File: src/rtl/window_3x3_gen_pkg.sv
// Shared image-pipeline package.
// Holds the default pixel width and frame geometry used by the 3x3 window
// generator and the downstream 3x3 stages, plus the window index order:
//   p0 p1 p2   top row, left to right
//   p3 p4 p5   middle row
//   p6 p7 p8   bottom row (p8 is the newest pixel)
package window_3x3_gen_pkg;

    localparam int IMGP_DW    = 8;
    localparam int IMGP_IMG_W = 16;
    localparam int IMGP_IMG_H = 16;

    localparam int WIN_ROWS = 3;
    localparam int WIN_COLS = 3;
    localparam int WIN_TAPS = WIN_ROWS * WIN_COLS;

    typedef enum int unsigned {
        WIN_P0 = 0, WIN_P1 = 1, WIN_P2 = 2,
        WIN_P3 = 3, WIN_P4 = 4, WIN_P5 = 5,
        WIN_P6 = 6, WIN_P7 = 7, WIN_P8 = 8
    } win_idx_e;

    // Flat window index from (row, col) inside the 3x3 window.
    function automatic int win_idx(input int row, input int col);
        return row * WIN_COLS + col;
    endfunction

endpackage

File: src/rtl/window_3x3_gen_line_buffer.sv
// line_buffer: one stored image line, DEPTH x DW.
// Ports:
//   clk  - clock
//   we   - write enable; din is written at addr on the rising edge
//   addr - read/write address
//   din  - write data
//   dout - contents at addr; reads the value held before this edge's write
//          (read-before-write), so the window shift sees the old line data.
// The read is asynchronous so the window generator keeps its one-clock
// latency with the address taken straight from the column counter.
module line_buffer #(
    parameter int DW    = 8,
    parameter int DEPTH = 16,
    parameter int AW    = 4
) (
    input  logic          clk,
    input  logic          we,
    input  logic [AW-1:0] addr,
    input  logic [DW-1:0] din,
    output logic [DW-1:0] dout
);

    // Line storage is intentionally not reset: the window generator masks
    // the first two rows of each frame, so stale contents never escape.
    logic [DW-1:0] r_mem [DEPTH];

    always_ff @(posedge clk) begin
        if (we) begin
            r_mem[addr] <= din;
        end
    end

    assign dout = r_mem[addr];

endmodule

File: src/rtl/window_3x3_gen.sv
// window_3x3_gen: sliding 3x3 window generator for a raster pixel stream.
// Ports:
//   clk, rst       - clock, asynchronous active-high reset
//   pix_in         - raster-order pixel, accepted when pix_valid is high
//   pix_valid      - pixel accept strobe
//   sof            - start of frame; marks the accepted (or next) pixel as (0,0)
//   p0..p8         - 3x3 window, top-left p0 to bottom-right p8 (newest)
//   win_valid      - p0..p8 hold a complete in-image window
//   frame_done     - one-cycle pulse after the last pixel of a frame
// All outputs are registered; the window appears one clock after acceptance.
module window_3x3_gen
    import window_3x3_gen_pkg::*;
#(
    parameter int DW    = IMGP_DW,
    parameter int IMG_W = IMGP_IMG_W,
    parameter int IMG_H = IMGP_IMG_H
) (
    input  logic          clk,
    input  logic          rst,
    input  logic [DW-1:0] pix_in,
    input  logic          pix_valid,
    input  logic          sof,
    output logic [DW-1:0] p0,
    output logic [DW-1:0] p1,
    output logic [DW-1:0] p2,
    output logic [DW-1:0] p3,
    output logic [DW-1:0] p4,
    output logic [DW-1:0] p5,
    output logic [DW-1:0] p6,
    output logic [DW-1:0] p7,
    output logic [DW-1:0] p8,
    output logic          win_valid,
    output logic          frame_done
);

    localparam int CW = (IMG_W > 1) ? $clog2(IMG_W) : 1;
    localparam int RW = (IMG_H > 1) ? $clog2(IMG_H) : 1;
    localparam logic [CW-1:0] COL_LAST = CW'(IMG_W - 1);
    localparam logic [RW-1:0] ROW_LAST = RW'(IMG_H - 1);

    logic [CW-1:0] r_col;
    logic [RW-1:0] r_row;
    logic          r_win_valid;
    logic          r_frame_done;

    // Position of the pixel on the bus this cycle: sof forces it to (0,0)
    // even mid-frame, which abandons whatever partial frame was in flight.
    logic [CW-1:0] w_col_eff;
    logic [RW-1:0] w_row_eff;
    logic          w_col_last;
    logic          w_row_last;

    assign w_col_eff  = sof ? '0 : r_col;
    assign w_row_eff  = sof ? '0 : r_row;
    assign w_col_last = (w_col_eff == COL_LAST);
    assign w_row_last = (w_row_eff == ROW_LAST);

    // lb0 holds the previous line, lb1 the line before it. lb1 is refilled
    // from lb0's old value at the same column, so the two shift down together.
    logic [DW-1:0] w_lb0_q;
    logic [DW-1:0] w_lb1_q;

    line_buffer #(.DW(DW), .DEPTH(IMG_W), .AW(CW)) u_lb0 (
        .clk  (clk),
        .we   (pix_valid),
        .addr (w_col_eff),
        .din  (pix_in),
        .dout (w_lb0_q)
    );

    line_buffer #(.DW(DW), .DEPTH(IMG_W), .AW(CW)) u_lb1 (
        .clk  (clk),
        .we   (pix_valid),
        .addr (w_col_eff),
        .din  (w_lb0_q),
        .dout (w_lb1_q)
    );

    // New column entering each window row: oldest line on top.
    logic [DW-1:0] w_tap [WIN_ROWS];
    assign w_tap[0] = w_lb1_q;
    assign w_tap[1] = w_lb0_q;
    assign w_tap[2] = pix_in;

    genvar gi;
    generate
        for (gi = 0; gi < WIN_ROWS; gi++) begin : g_row
            logic [DW-1:0] r_tap [WIN_COLS];

            always_ff @(posedge clk or posedge rst) begin
                if (rst) begin
                    r_tap[0] <= '0;
                    r_tap[1] <= '0;
                    r_tap[2] <= '0;
                end else if (pix_valid) begin
                    r_tap[0] <= r_tap[1];
                    r_tap[1] <= r_tap[2];
                    r_tap[2] <= w_tap[gi];
                end
            end
        end
    endgenerate

    always_ff @(posedge clk or posedge rst) begin
        if (rst) begin
            r_col        <= '0;
            r_row        <= '0;
            r_win_valid  <= 1'b0;
            r_frame_done <= 1'b0;
        end else begin
            r_win_valid  <= 1'b0;
            r_frame_done <= 1'b0;
            if (pix_valid) begin
                // Column >= 2 keeps windows from straddling a line boundary;
                // row >= 2 keeps stale line memory out of the window.
                r_win_valid  <= (w_row_eff >= RW'(2)) && (w_col_eff >= CW'(2));
                r_frame_done <= w_row_last && w_col_last;
                if (w_col_last) begin
                    r_col <= '0;
                    r_row <= w_row_last ? '0 : (w_row_eff + RW'(1));
                end else begin
                    r_col <= w_col_eff + CW'(1);
                    r_row <= w_row_eff;
                end
            end else if (sof) begin
                r_col <= '0;
                r_row <= '0;
            end
        end
    end

    assign p0 = g_row[0].r_tap[0];
    assign p1 = g_row[0].r_tap[1];
    assign p2 = g_row[0].r_tap[2];
    assign p3 = g_row[1].r_tap[0];
    assign p4 = g_row[1].r_tap[1];
    assign p5 = g_row[1].r_tap[2];
    assign p6 = g_row[2].r_tap[0];
    assign p7 = g_row[2].r_tap[1];
    assign p8 = g_row[2].r_tap[2];

    assign win_valid  = r_win_valid;
    assign frame_done = r_frame_done;

endmodule

File: config.mk
export PLATFORM = ihp-sg13g2
export DESIGN_NAME = window_3x3_gen
export DESIGN_NICKNAME = d
export VERILOG_FILES = /design/src/rtl/window_3x3_gen_pkg.sv /design/src/rtl/window_3x3_gen_line_buffer.sv /design/src/rtl/window_3x3_gen.sv
export SDC_FILE = /design/constraint.sdc
export NUM_CORES = 1
export LEC_CHECK = 0
export BUFFER_PORTS_ARGS = -buffer_cell sg13g2_buf_2
export CAP_MARGIN = 0
export CORE_MARGIN = 18
export CORE_UTILIZATION = 45
export CTS_CLUSTER_SIZE = 7
export DETAILED_ROUTE_END_ITERATION = 12
export PLACE_DENSITY = 0.6
export SYNTH_ARGS = -nofsm -noshare
export SYNTH_HDL_FRONTEND = slang
export SYNTH_HIERARCHICAL = 1
export SYNTH_SLANG_ARGS = --single-unit
File: constraint.sdc
create_clock -name clk -period 3 [get_ports clk]
set_clock_uncertainty 0.05 [all_clocks]
set_input_delay 0.45 -clock clk [delete_from_list [all_inputs] [get_ports clk]]
set_output_delay 0.45 -clock clk [all_outputs]
set_load 0.005 [all_outputs]
# Word-level counts from Yosys, hierarchy flattened
# Memory sizes are Yosys's and may differ from the RTL's. A register that Yosys moved wholly into a read port is not among the register bits.
# Index checks and enable logic that the tools add are counted.
# word_totals
ff_bits	74
output_inout_bits	74
wordCells	33
memories	2
ram_bits	256
# mem_list
memory	depth	word_bits	read_ports	rd_clocked_by_memory_dff	wr	line_no	text
u_lb0.r_mem	16	8	1	0	1	window_3x3_gen_line_buffer.sv:25	logic [DW-1:0] r_mem [DEPTH];
u_lb1.r_mem	16	8	1	1	1	window_3x3_gen_line_buffer.sv:25	
# classes
n_mux	11
eq_ne	2
n_reduce_logical	2
add_sub_neg	2
n_lt_le_gt_ge	2
# ops
cell	n
4-bit two-way mux	7
4-bit by 1-bit adder with 4-bit output, second input constant	2
4-bit equality test, second input constant	2
4-bit by 2-bit >= comparator with 1-bit output, second input constant	2
1-bit two-way mux	4
1-bit logical AND	2

# Logic depth before layout (Yosys ltp)
# Gate-level depths: netlist of run 1.
# logic_depth
word_depth	5
mapped_depth	10
ltp_nobuf	5

# Modules after synthesis
# Netlist of run 1, hierarchy kept.
# modules_own_cells
mod	cells_each	instances	area_per_inst_um2
line_buffer	385	2	10905.8
window_3x3_gen	198	1	5789.8

# Worst setup path before layout of run 1
# Ideal clock, no wire load.
# synth_timing
path_kind	input to register
from	input port sof
to	memory u_lb1.r_mem[0][1]
required_time_ps	2828
cell_stages	10
arrival_time_ps	1801
path_slack_ps	1027
cell_sequence	buf_1 nor2b_1 buf_8 buf_4 mux4_1 a22oi_1 nand2_1 buf_1 buf_1 mux2_1
# synth_between
elab_chain_len	2
# synth_rtl
element	line_no	text
from (decl)	window_3x3_gen.sv:22	input logic sof,
4-bit two-way mux	--	
via w_col_eff[1]	window_3x3_gen.sv:48	logic [CW-1:0] w_col_eff;
memory read 16 x 8 bit	--	
via w_lb0_q[1]	window_3x3_gen.sv:60	logic [DW-1:0] w_lb0_q;
to (decl)	window_3x3_gen_line_buffer.sv:25	
# The timed path passes the listed nets, and every way through them passes these cells.

# Worst setup path in the final report of run 1
# layout_timing
from	register r_col[1]
to	memory u_lb1.r_mem[0][6]
# layout_between
elab_chain_len	2
# layout_rtl
element	line_no	text
from (decl)	window_3x3_gen.sv:41	logic [CW-1:0] r_col;
from (signal assigned)	window_3x3_gen.sv:122	r_col <= w_col_eff + CW'(1);
4-bit two-way mux	--	
via w_col_eff[1]	window_3x3_gen.sv:48	
memory read 16 x 8 bit	--	
via w_lb0_q[6]	window_3x3_gen.sv:60	
# The timed path passes the listed nets, and every way through them passes these cells.

==> results.tsv, run 1 <==
metric	value	unit
status	complete, no violations	
WP depth	7	
Final Critical Period	2.420	ns
worst-path fanout max	8	
core area	0.06074	mm²
worst skew pair latency	0.34	ns
Setup TNS Final	0	ns
IO Port Bufs	85	
worst r2r src	r_col[1]	
TritonCTS Sinks	338	
top post-synthesis cells by area	dfrbpq_1, mux2_1, mux4_1	
post-route design area	0.03265	mm²
I/O Pins	86	
Cell Pwr Density	405.1	mW/mm²
Fill cells	3047	
r2r worst-path depth	7	
H-tree level count	3	
Arrival @ worst endpoint	2.58	ns
clock buffer count from CTS	58	
post-route clock period utilization	80.68	%
crit path cell chain	nor2b_1 -> buf_2 -> mux4_1 -> a22oi_1 -> nand2_1 -> buf_1 -> mux2_1	
final slew viol count	0	
syn_area_per_cell	28.51	µm²
fmax	413.2	MHz
Initial DRC Count	310	
drt pass-1 iters	5	
drt via density	6.021	
GPL Wtd Cong	0.4385	
synthesized area	0.02760	mm²
Post-DP Area	0.02985	mm²
Synth top area share	59.99	%
Worst Setup End Kind	flip-flop	
routed len/inst	33.25	µm
post-route ant nets	0	
Critical Path Start Type	flip-flop	
CTS root buf	buf_8	
WHS Path Cells	1	
crit path kind	flip-flop to flip-flop	
worst-margin pin slew	0.9792	ns
Slowest cell on crit path	nor2b_1	
family with the most delay on the worst path	simple AND/OR/NAND/NOR gates	
Post-Route Utilization	53.75	%
Mapped Cells	968	
P&R area growth vs syn	18.28	%
Detailed Place HPWL	32660	µm
Nets	1398	
Tapcells	0	
leading cell type in the layout, fill and taps excluded	dfrbpq_1	
pin count of the biggest net entering global routing	9	
most frequent cells in the layout	dfrbpq_1, mux2_1, tiehi	
die area	0.08047	mm²
Die W	283.7	µm
DIE HEIGHT	283.7	µm
synth warn	5	
drt total wl	46290	µm
Slew headroom	60.95	%
Hold WC Path Type	flip-flop to flip-flop	
hold-fix buffers at CTS	0	
CTS tree	built	
vias in the first global route	9242	
Initial Util	45.45	%
n_diodes	0	
Buf+Inv Stages, Crit Path	2	
Synth area leader	dfrbpq_1	
Max Cap Viol	0	
CTS max path bufs	3	
Hold Vio Cnt, Final	0	
Final Setup Violations	0	
first-pass GRT wire length	69860	µm
Hold WS	0.2633	ns
Vias	8381	
count of different cell masters after synthesis	28	
GRT Total Usage	7.511	%
VDD IR-drop max	9.549	mV
global route total overflow	0	
post_cts resized	0	
Pleak	1.992	µW
CP Data Required Time	3.16	ns
register area share after synthesis	59.99	%
final routed DRC violation total	0	
post-synthesis register bit count	338	
share of layout cells above drive strength 1	12.64	%
RSZ-0062 raised after global routing	false	
Critical path origin	r_col[1]	
Rows	65	
initial antenna violation count	0	
number of setup buffers added after CTS	0	
worst hold start	p3[3]	
clock-pin slew on the worst setup and hold paths	0.02	ns
max-fanout violation count	0	
crit-path max cell delay	0.52	ns
==> registers in the layout, summed over array words and instances, names as in the netlist, 8 cells and up <==
signal       cells
u_lb0/r_mem    128
u_lb1/r_mem    128
p0               8
p1               8
p2               8
p3               8
p4               8
p5               8
p6               8
p7               8
p8               8
==> synthesized netlist by cell type <==
library cell,instances
dfrbpq_1,338
mux2_1,328
mux4_1,64
buf_1,42
a22oi_1,32
buf_4,32
nor2_1,24
nand2_1,22
buf_8,20
nor3_1,9
nor2b_1,8
nand2b_1,6
nor3_2,6
buf_2,5
nand3b_1,5
nand3_1,4
xor2_1,4
and2_1,3
xnor2_1,3
inv_1,2
nand4_1,2
nor4_2,2
tiehi,2
and3_1,1
and4_1,1
nor2b_2,1
nor4_1,1
o21ai_1,1
==> per-stage QoR <==
| step | std cells | setup slack [ns] | total power (µW) |
|---|---|---|---|
| 6_report | 1392 | 0.5797 | 13230 |
| 5_1_grt | 1392 | 0.3445 | 13660 |
| 3_3_place_gp | 1326 | 0.2686 | 8930 |
| 4_1_cts | 1392 | 0.4841 | 13310 |
| 2_1_floorplan | 1222 | 0.8708 | 8341 |
| 3_5_place_dp | 1326 | 0.2334 | 8956 |
==> final cells by class <==
class	count	area [µm²]	share of cell area [%]
timing repair buffer	203	1691	5.180
clock buffer	66	2798	8.570
sequential	338	16560	50.72
inverter	2	10.89	0.03334
multi-input combinational	527	9732	29.81
tie	256	1858	5.691
==> routing by layer <==
metal / track usage, % / part of all wire, % / up-vias / wire length [µm]
Metal5: 0 / 0 / - / 0
Metal4: 0 / 1.3 / 0 / 593
Metal3: 11.92 / 43 / 61 / 20120
Metal2: 18.84 / 55 / 3865 / 25570
Metal1: - / - / 4455 / -
==> cell families (layout without fill, tap and decap cells) <==
| kind of cell | count (synthesis) | in the layout | synth area share, % |
|---|---|---|---|
| XOR/XNOR | 7 | 7 | 0.3681 |
| other | 2 | 256 | 0.05259 |
| AND/OR/NAND/NOR | 95 | 95 | 3.201 |
| AO/OA/AOI/OAI | 33 | 33 | 1.291 |
| flip-flops | 338 | 338 | 59.99 |
| multiplexers | 392 | 392 | 30.40 |
| buffers and inverters | 101 | 271 | 4.700 |
==> power by group <==
group          internal, µW  switching, µW
logic                   843            604
clock network          2960           1390
registers              7140            291
==> worst paths after layout <==
path	to	slack, ns
max in group asynchronous	r_row[1]	1.74
setup / recovery	u_lb1/r_mem[0][6]	0.58
hold reg to reg	p3[3]	0.26
setup reg to reg	u_lb1/r_mem[0][6]	0.58
min in group asynchronous	p0[0]	0.40
hold / removal	p3[3]	0.26
Power figures use the tool's default switching activity.
==> run 2: changes to the inputs <==
==> constraint.sdc (replaced) <==
create_clock -name clk -period 2.4 [get_ports clk]
set_clock_uncertainty 0.05 [all_clocks]
set_input_delay 0.36 -clock clk [delete_from_list [all_inputs] [get_ports clk]]
set_output_delay 0.36 -clock clk [all_outputs]
set_load 0.005 [all_outputs]
==> run 2 against run 1 <==
Compared with the run above:
- die area is the same
- sequential share of layout area shrank 0.45 points
- register-to-register slack lost 0.16 ns
- core utilization grew 0.48 points
- sequential power grew 25%
- worst setup slack lost 0.16 ns
- worst hold slack lost 0.061 ns
- maximum frequency grew 22%
- sequential cell count is the same
- count of clock-buffer cells in the layout is the same
- critical path depth grew 1
==> results.tsv, run 2 (same netlist as run 1, synthesis figures left out) <==
metric	value	unit	change
Arrival @ worst endpoint	2.14	ns	-0.44 ns
drt via density	5.937		-1.4%
Rows	65		unchanged
Fill cells	3073		+0.85%
Max Cap Viol	0		unchanged
worst r2r src	r_col[1]		
final slew viol count	0		unchanged
n_diodes	0		unchanged
number of setup buffers added after CTS	0		unchanged
Nets	1422		+1.7%
fmax	505.1	MHz	+22%
share of layout cells above drive strength 1	13.70	%	+1.1 points
CP Data Required Time	2.56	ns	-0.60 ns
biggest registers after layout	u_lb0/r_mem x128, u_lb1/r_mem x128		
DIE HEIGHT	283.7	µm	unchanged
Vias	8407		+0.31%
initial antenna violation count	0		unchanged
crit path kind	flip-flop to flip-flop		
leading cell type in the layout, fill and taps excluded	dfrbpq_1		
RSZ-0062 raised after global routing	false		
GPL Wtd Cong	0.4407		+0.50%
post-route clock period utilization	82.49	%	+1.8 points
first-pass GRT wire length	70130	µm	+0.38%
worst slack, placed	0.2539	ns	+0.02055 ns
Cells after DPL	1350		+1.8%
most frequent cells in the layout	dfrbpq_1, mux2_1, tiehi		
CTS max path bufs	3		unchanged
die area	0.08047	mm²	unchanged
Initial DRC Count	242		-22%
worst-margin pin slew	0.6513	ns	-0.3279 ns
CTS root buf	buf_8		
Setup TNS Final	0	ns	unchanged
pin count of the biggest net entering global routing	9		unchanged
Logic pwr share	11.0	%	about the same
TritonCTS Sinks	338		unchanged
drt pass-1 iters	4		-1
IO Port Bufs	85		unchanged
Finished Layout Cells	1416		+1.7%
worst skew pair latency	0.33	ns	about the same
drt total wl	46590	µm	+0.65%
Critical path origin	r_col[1]		
worst-path fanout max	8		unchanged
clock buffer count from CTS	58		unchanged
worst hold start	pix_in[6]		
routed len/inst	32.90	µm	-1.1%
sequential share of power	56.1	%	about the same
post-route ant nets	0		unchanged
Cell Pwr Density	503.4	mW/mm²	+24%
max-fanout violation count	0		unchanged
global route total overflow	0		unchanged
Initial Util	45.45	%	unchanged
H-tree level count	3		unchanged
core area	0.06074	mm²	unchanged
I/O Pins	86		unchanged
sw power	2874	µW	+26%
internal reg-to-reg setup slack	0.42	ns	-0.16 ns
final worst slack	0.4203	ns	-0.1593 ns
final routed DRC violation total	0		unchanged
VDD IR-drop max	10.78	mV	+13%
Die W	283.7	µm	unchanged
Worst Setup End Kind	flip-flop		
Final Critical Period	1.980	ns	-0.4407 ns
switching power share of the total	17.33	%	+0.026 points
vias in the first global route	9366		+1.3%
P&R area growth vs syn	19.33	%	
clock-pin slew on the worst setup and hold paths	0.02	ns	about the same
CTS tree	built		
Hold WC Path Type	input port to flip-flop		
Final Setup Violations	0		unchanged
Clk network pwr share	32.9	%	about the same
Slew headroom	74.03	%	+13 points
Hold Vio Cnt, Final	0		unchanged
status	complete, no violations		
Int Power	13710	µW	+25%
GRT Total Usage	7.554	%	+0.043 points
post_cts resized	0		unchanged
Detailed Place HPWL	33820	µm	+3.5%
Critical Path Start Type	flip-flop		
hold-fix buffers at CTS	0		unchanged
Tapcells	0		unchanged
Pleak	1.972	µW	-0.99%
run 2: changes by cell type in the layout (fill, tap and decap cells not counted):
cell	change
buf_2	+11
buf_1	+6
buf_4	+2
buf_8	+5
run 2: cell type report:
| class | count | area, µm² | area share (%) |
|---|---|---|---|
| sequential | 338 | 16560 | 50.27 |
| multi-input combinational | 527 | 9732 | 29.55 |
| clock buffer | 66 | 2798 | 8.494 |
| timing repair buffer | 227 | 1981 | 6.015 |
| tie | 256 | 1858 | 5.641 |
| inverter | 2 | 10.89 | 0.03305 |
run 2: power groups by stage:
stage | registers [µW] | logic (µW) | clock network (µW)
2_1_floorplan | 9240 | 1180 | 0
3_3_place_gp | 9380 | 1840 | 0
3_5_place_dp | 9380 | 1850 | 0
4_1_cts | 9320 | 1850 | 5500
5_1_grt | 9400 | 2000 | 5710
6_report | 9300 | 1820 | 5460
run 2: final timing paths:
kind	endpoint	depth (start not counted)
max reg2reg	u_lb1/r_mem[1][1]	8
min in group asynchronous	p0[7]	2
min reg2reg	frame_done	2
min	u_lb0/r_mem[14][6]	2
max in group asynchronous	p2[5]	5
max	u_lb1/r_mem[1][1]	8
run 2: layer usage:
| layer | GRT usage, % | wire [µm] |
|---|---|---|
| Metal2 | 18.53 | 25730 |
| Metal5 | 0 | 2 |
| Metal4 | 0.03216 | 266 |
| Metal3 | 12.29 | 20590 |
run 2: stage by stage:
step	instance area [µm²]	power, µW	util [%]	hold slack (ns)
CTS	32940	16680	54.23	0.1689
global placement	30140	11220	49.63	0.2401
floorplan	29450	10430	-	0.2273
global route	32940	17110	54.23	0.1597
detailed placement	30140	11230	49.63	0.2403
finish	32940	16580	54.23	0.2026
run 2: critical path, cell delays in order, from the launching register on:
cell and delay [ns]:
dfrbpq_1 0.23, nor2b_1 0.19, buf_4 0.20, buf_2 0.20, mux4_1 0.26, a22oi_1 0.11, nand2_1 0.29, buf_2 0.20
mux2_1 0.13
==> run 3: changes to the inputs <==
--- a/config.mk
+++ b/config.mk
@@ -5,13 +5,14 @@
 export SDC_FILE = /design/constraint.sdc
 export NUM_CORES = 1
 export LEC_CHECK = 0
+export ABC_AREA = 1
 export BUFFER_PORTS_ARGS = -buffer_cell sg13g2_buf_2
 export CAP_MARGIN = 0
 export CORE_MARGIN = 18
 export CORE_UTILIZATION = 45
 export CTS_CLUSTER_SIZE = 7
 export DETAILED_ROUTE_END_ITERATION = 12
-export PLACE_DENSITY = 0.6
+export PLACE_DENSITY = 0.62
 export SYNTH_ARGS = -nofsm -noshare
 export SYNTH_HDL_FRONTEND = slang
 export SYNTH_HIERARCHICAL = 1
==> constraint.sdc (replaced) <==
create_clock -name clk -period 1.7 [get_ports clk]
set_clock_uncertainty 0.05 [all_clocks]
set_input_delay 0.255 -clock clk [delete_from_list [all_inputs] [get_ports clk]]
set_output_delay 0.255 -clock clk [all_outputs]
set_load 0.005 [all_outputs]
==> run 3 against run 2 <==
Compared with the run above:
- synthesized cell count rose by 77%
- routed wire length rose by 24%
- count of clock-buffer cells in the layout did not move
- cell count rose by 63%
- critical path depth rose by 11
- core utilization rose by 3.9 points
- register-to-register slack got worse by 0.31 ns
- sequential share of layout area fell by 5.1 points
==> results.tsv, run 3 <==
metric	value	unit	change
status	complete, no violations		
Critical Path Start Type	flip-flop		
synth warn	5		unchanged
final slew viol count	0		unchanged
share of layout cells above drive strength 1	18.42	%	+4.7 points
Final Setup Violations	0		unchanged
drt pass-1 iters	5		+1
vias in the first global route	13130		+40%
post-route ant nets	0		unchanged
Synth area leader	dfrbpq_1		
r2r worst-path depth	19		+11
Commonest cells post-synth	nand2_1, dfrbpq_1, nor2_1		
Worst Hold Path EP	p8[3]		
top post-synthesis cells by area	dfrbpq_1, nand2_1, nor2_1		
synthesized area	0.02887	mm²	+4.6%
VDD IR-drop max	16.43	mV	+52%
GRT Total Usage	8.977	%	+1.4 points
Tapcells	0		unchanged
Post-Route Utilization	58.08	%	+3.9 points
TritonCTS Sinks	338		unchanged
IO Port Bufs	85		unchanged
CTS tree	built		
initial antenna violation count	0		unchanged
crit path kind	flip-flop to flip-flop		
clock buffer count from CTS	58		unchanged
drt via density	5.555		-6.4%
Cells after DPL	2237		+66%
Finished Layout Cells	2313		+63%
worst r2r src	r_col[1]		
n_diodes	0		unchanged
CTS root buf	buf_8		
internal reg-to-reg setup slack	0.11	ns	-0.31 ns
worst-margin pin slew	0.3516	ns	-0.2996 ns
worst skew pair latency	0.34	ns	about the same
core area	0.06311	mm²	+3.9%
GPL Wtd Cong	0.4768		+8.2%
Hold Vio Cnt, Final	0		unchanged
CP Data Required Time	1.85	ns	-0.71 ns
final routed DRC violation total	0		unchanged
drt total wl	57930	µm	+24%
register area share after synthesis	57.35	%	-2.6 points
biggest registers after layout	u_lb0/r_mem x128, u_lb1/r_mem x128		
DIE HEIGHT	289.3	µm	+2.0%
count of different cell masters after synthesis	27		-3.6%
Main synth FF type	dfrbpq_1		
CTS max path bufs	3		unchanged
RSZ-0062 raised after global routing	false		
Synth top area share	57.35	%	-2.6 points
Max Cap Viol	0		unchanged
first-pass GRT wire length	89650	µm	+28%
routed len/inst	25.04	µm	-24%
Vias	12850		+53%
die area	0.08369	mm²	+4.0%
H-tree level count	3		unchanged
worst hold start	pix_in[3]		
Slew headroom	85.98	%	+12 points
fmax	629.7	MHz	+25%
hold-fix buffers at CTS	0		unchanged
Fill cells	3346		+8.9%
Worst Setup End Kind	flip-flop		
post-synthesis register bit count	338		unchanged
I/O Pins	86		unchanged
Arrival @ worst endpoint	1.74	ns	-0.40 ns
worst-path fanout max	8		unchanged
Hold WS	0.06708	ns	-0.1355 ns
post-route clock period utilization	93.42	%	+11 points
RR Endpoint	u_lb1/r_mem[2][7]		
pin count of the biggest net entering global routing	9		unchanged
count leader, synth	nand2_1		
clock-pin slew on the worst setup and hold paths	0.02	ns	about the same
Nets	2319		+63%
Mapped Cells	1718		+77%
max-fanout violation count	0		unchanged
syn_area_per_cell	16.81	µm²	-41%
Rows	66		+1.5%
global route total overflow	0		unchanged
leading cell type in the layout, fill and taps excluded	nand2_1		
Die W	289.3	µm	+2.0%
register area	0.01656	mm²	about the same
Final Critical Period	1.588	ns	-0.3915 ns
Detailed Place HPWL	44950	µm	+33%
most frequent cells in the layout	nand2_1, dfrbpq_1, tiehi		
WHS Path Cells	2		unchanged
Pleak	1.898	µW	-3.8%
Initial Util	45.75	%	+0.30 points
P&R area growth vs syn	26.95	%	
Cell Pwr Density	639.2	mW/mm²	+27%
Initial DRC Count	633		+160%
multi-input logic area	0.01090	mm²	+12%
Hold WC Path Type	input port to flip-flop		
[run 3: changes by cell type in the layout (fill, tap and decap cells not counted), sizes merged, moves of 100 or more]
cell   delta
a21oi   +100
buf     +151
mux2    -258
nand2   +444
nand3   +132
nor2    +245
o21ai   +160
[run 3: critical path, stage by stage, from the launching register on]
cell	delay [ns]
dfrbpq_2	0.18
inv_2	0.03
nor2_2	0.07
buf_8	0.10
buf_16	0.08
buf_16	0.07
inv_16	0.03
buf_8	0.07
nor2_2	0.07
buf_8	0.10
nand2_1	0.04
nand2_1	0.05
nor2_2	0.03
nor2_2	0.05
nor2_1	0.05
nand2_2	0.05
inv_1	0.05
buf_8	0.09
buf_8	0.09
o21ai_1	0.09
[run 3: layer usage]
layer / vias to the layer above / routed length (µm) / track usage [%]
Metal1: 6811 / - / -
Metal2: 5828 / 31920 / 22.82
Metal3: 207 / 24480 / 13.85
Metal4: 2 / 1507 / 0.2044
Metal5: - / 20 / 0
[run 3: cells by family (layout without fill, tap and decap cells)]
logic type | after synthesis | after routing | synth area share, %
xor+xnor | 4 | 4 | 0.2011
compound gates | 261 | 261 | 8.427
mux | 70 | 70 | 4.399
simple gates | 896 | 896 | 24.36
flops | 338 | 338 | 57.35
buf+inv | 147 | 488 | 5.210
other cells | 2 | 256 | 0.05027
[run 3: metrics by stage]
step	total power (µW)	setup slack (ns)	TNS [ns]	instance area, µm²
after floorplan	14230	0.06891	0	30720
after global placement	15710	-0.2924	-20.11	33570
after detailed placement	15770	-0.3119	-23.29	33570
after CTS	23470	0.0005786	0	36390
after global routing	24210	0.002213	0	36650
final	23430	0.1119	0	36650
[run 3: how the worst max path moves through the flow]
stage / slack (ns) / endpoint / cells after the start / startpoint
2_1_floorplan: 0.07 / u_lb1/r_mem[0][6] / 13 / sof
3_3_place_gp: -0.29 / p2[4] / 15 / sof
3_5_place_dp: -0.31 / p2[4] / 15 / sof
4_1_cts: 0.0006 / u_lb1/r_mem[0][4] / 16 / r_col[0]
5_1_grt: 0.002 / u_lb1/r_mem[0][7] / 19 / r_col[1]
6_report: 0.11 / u_lb1/r_mem[2][7] / 19 / r_col[1]
[run 3: final cells by class]
| class | count | share of cell area [%] |
|---|---|---|
| Clock buffer | 66 | 7.633 |
| Inverter | 44 | 0.8861 |
| Tie cell | 256 | 5.069 |
| Timing Repair Buffer | 378 | 11.50 |
| Multi-Input combinational cell | 1231 | 29.73 |
| Sequential cell | 338 | 45.18 |
[run 3: where the power goes]
part	total, µW	internal, µW	switching (µW)
combinational	2750	1330	1420
clock	7690	5220	2470
sequential	13000	12500	513
total	23400	19000	4410
[run 3: timing repair]
action                     CTS  global route
resized for setup            6            60
setup buffers                2             9
pin swaps                    1            13
cloned                       0             0
setup endpoints to repair   40           148
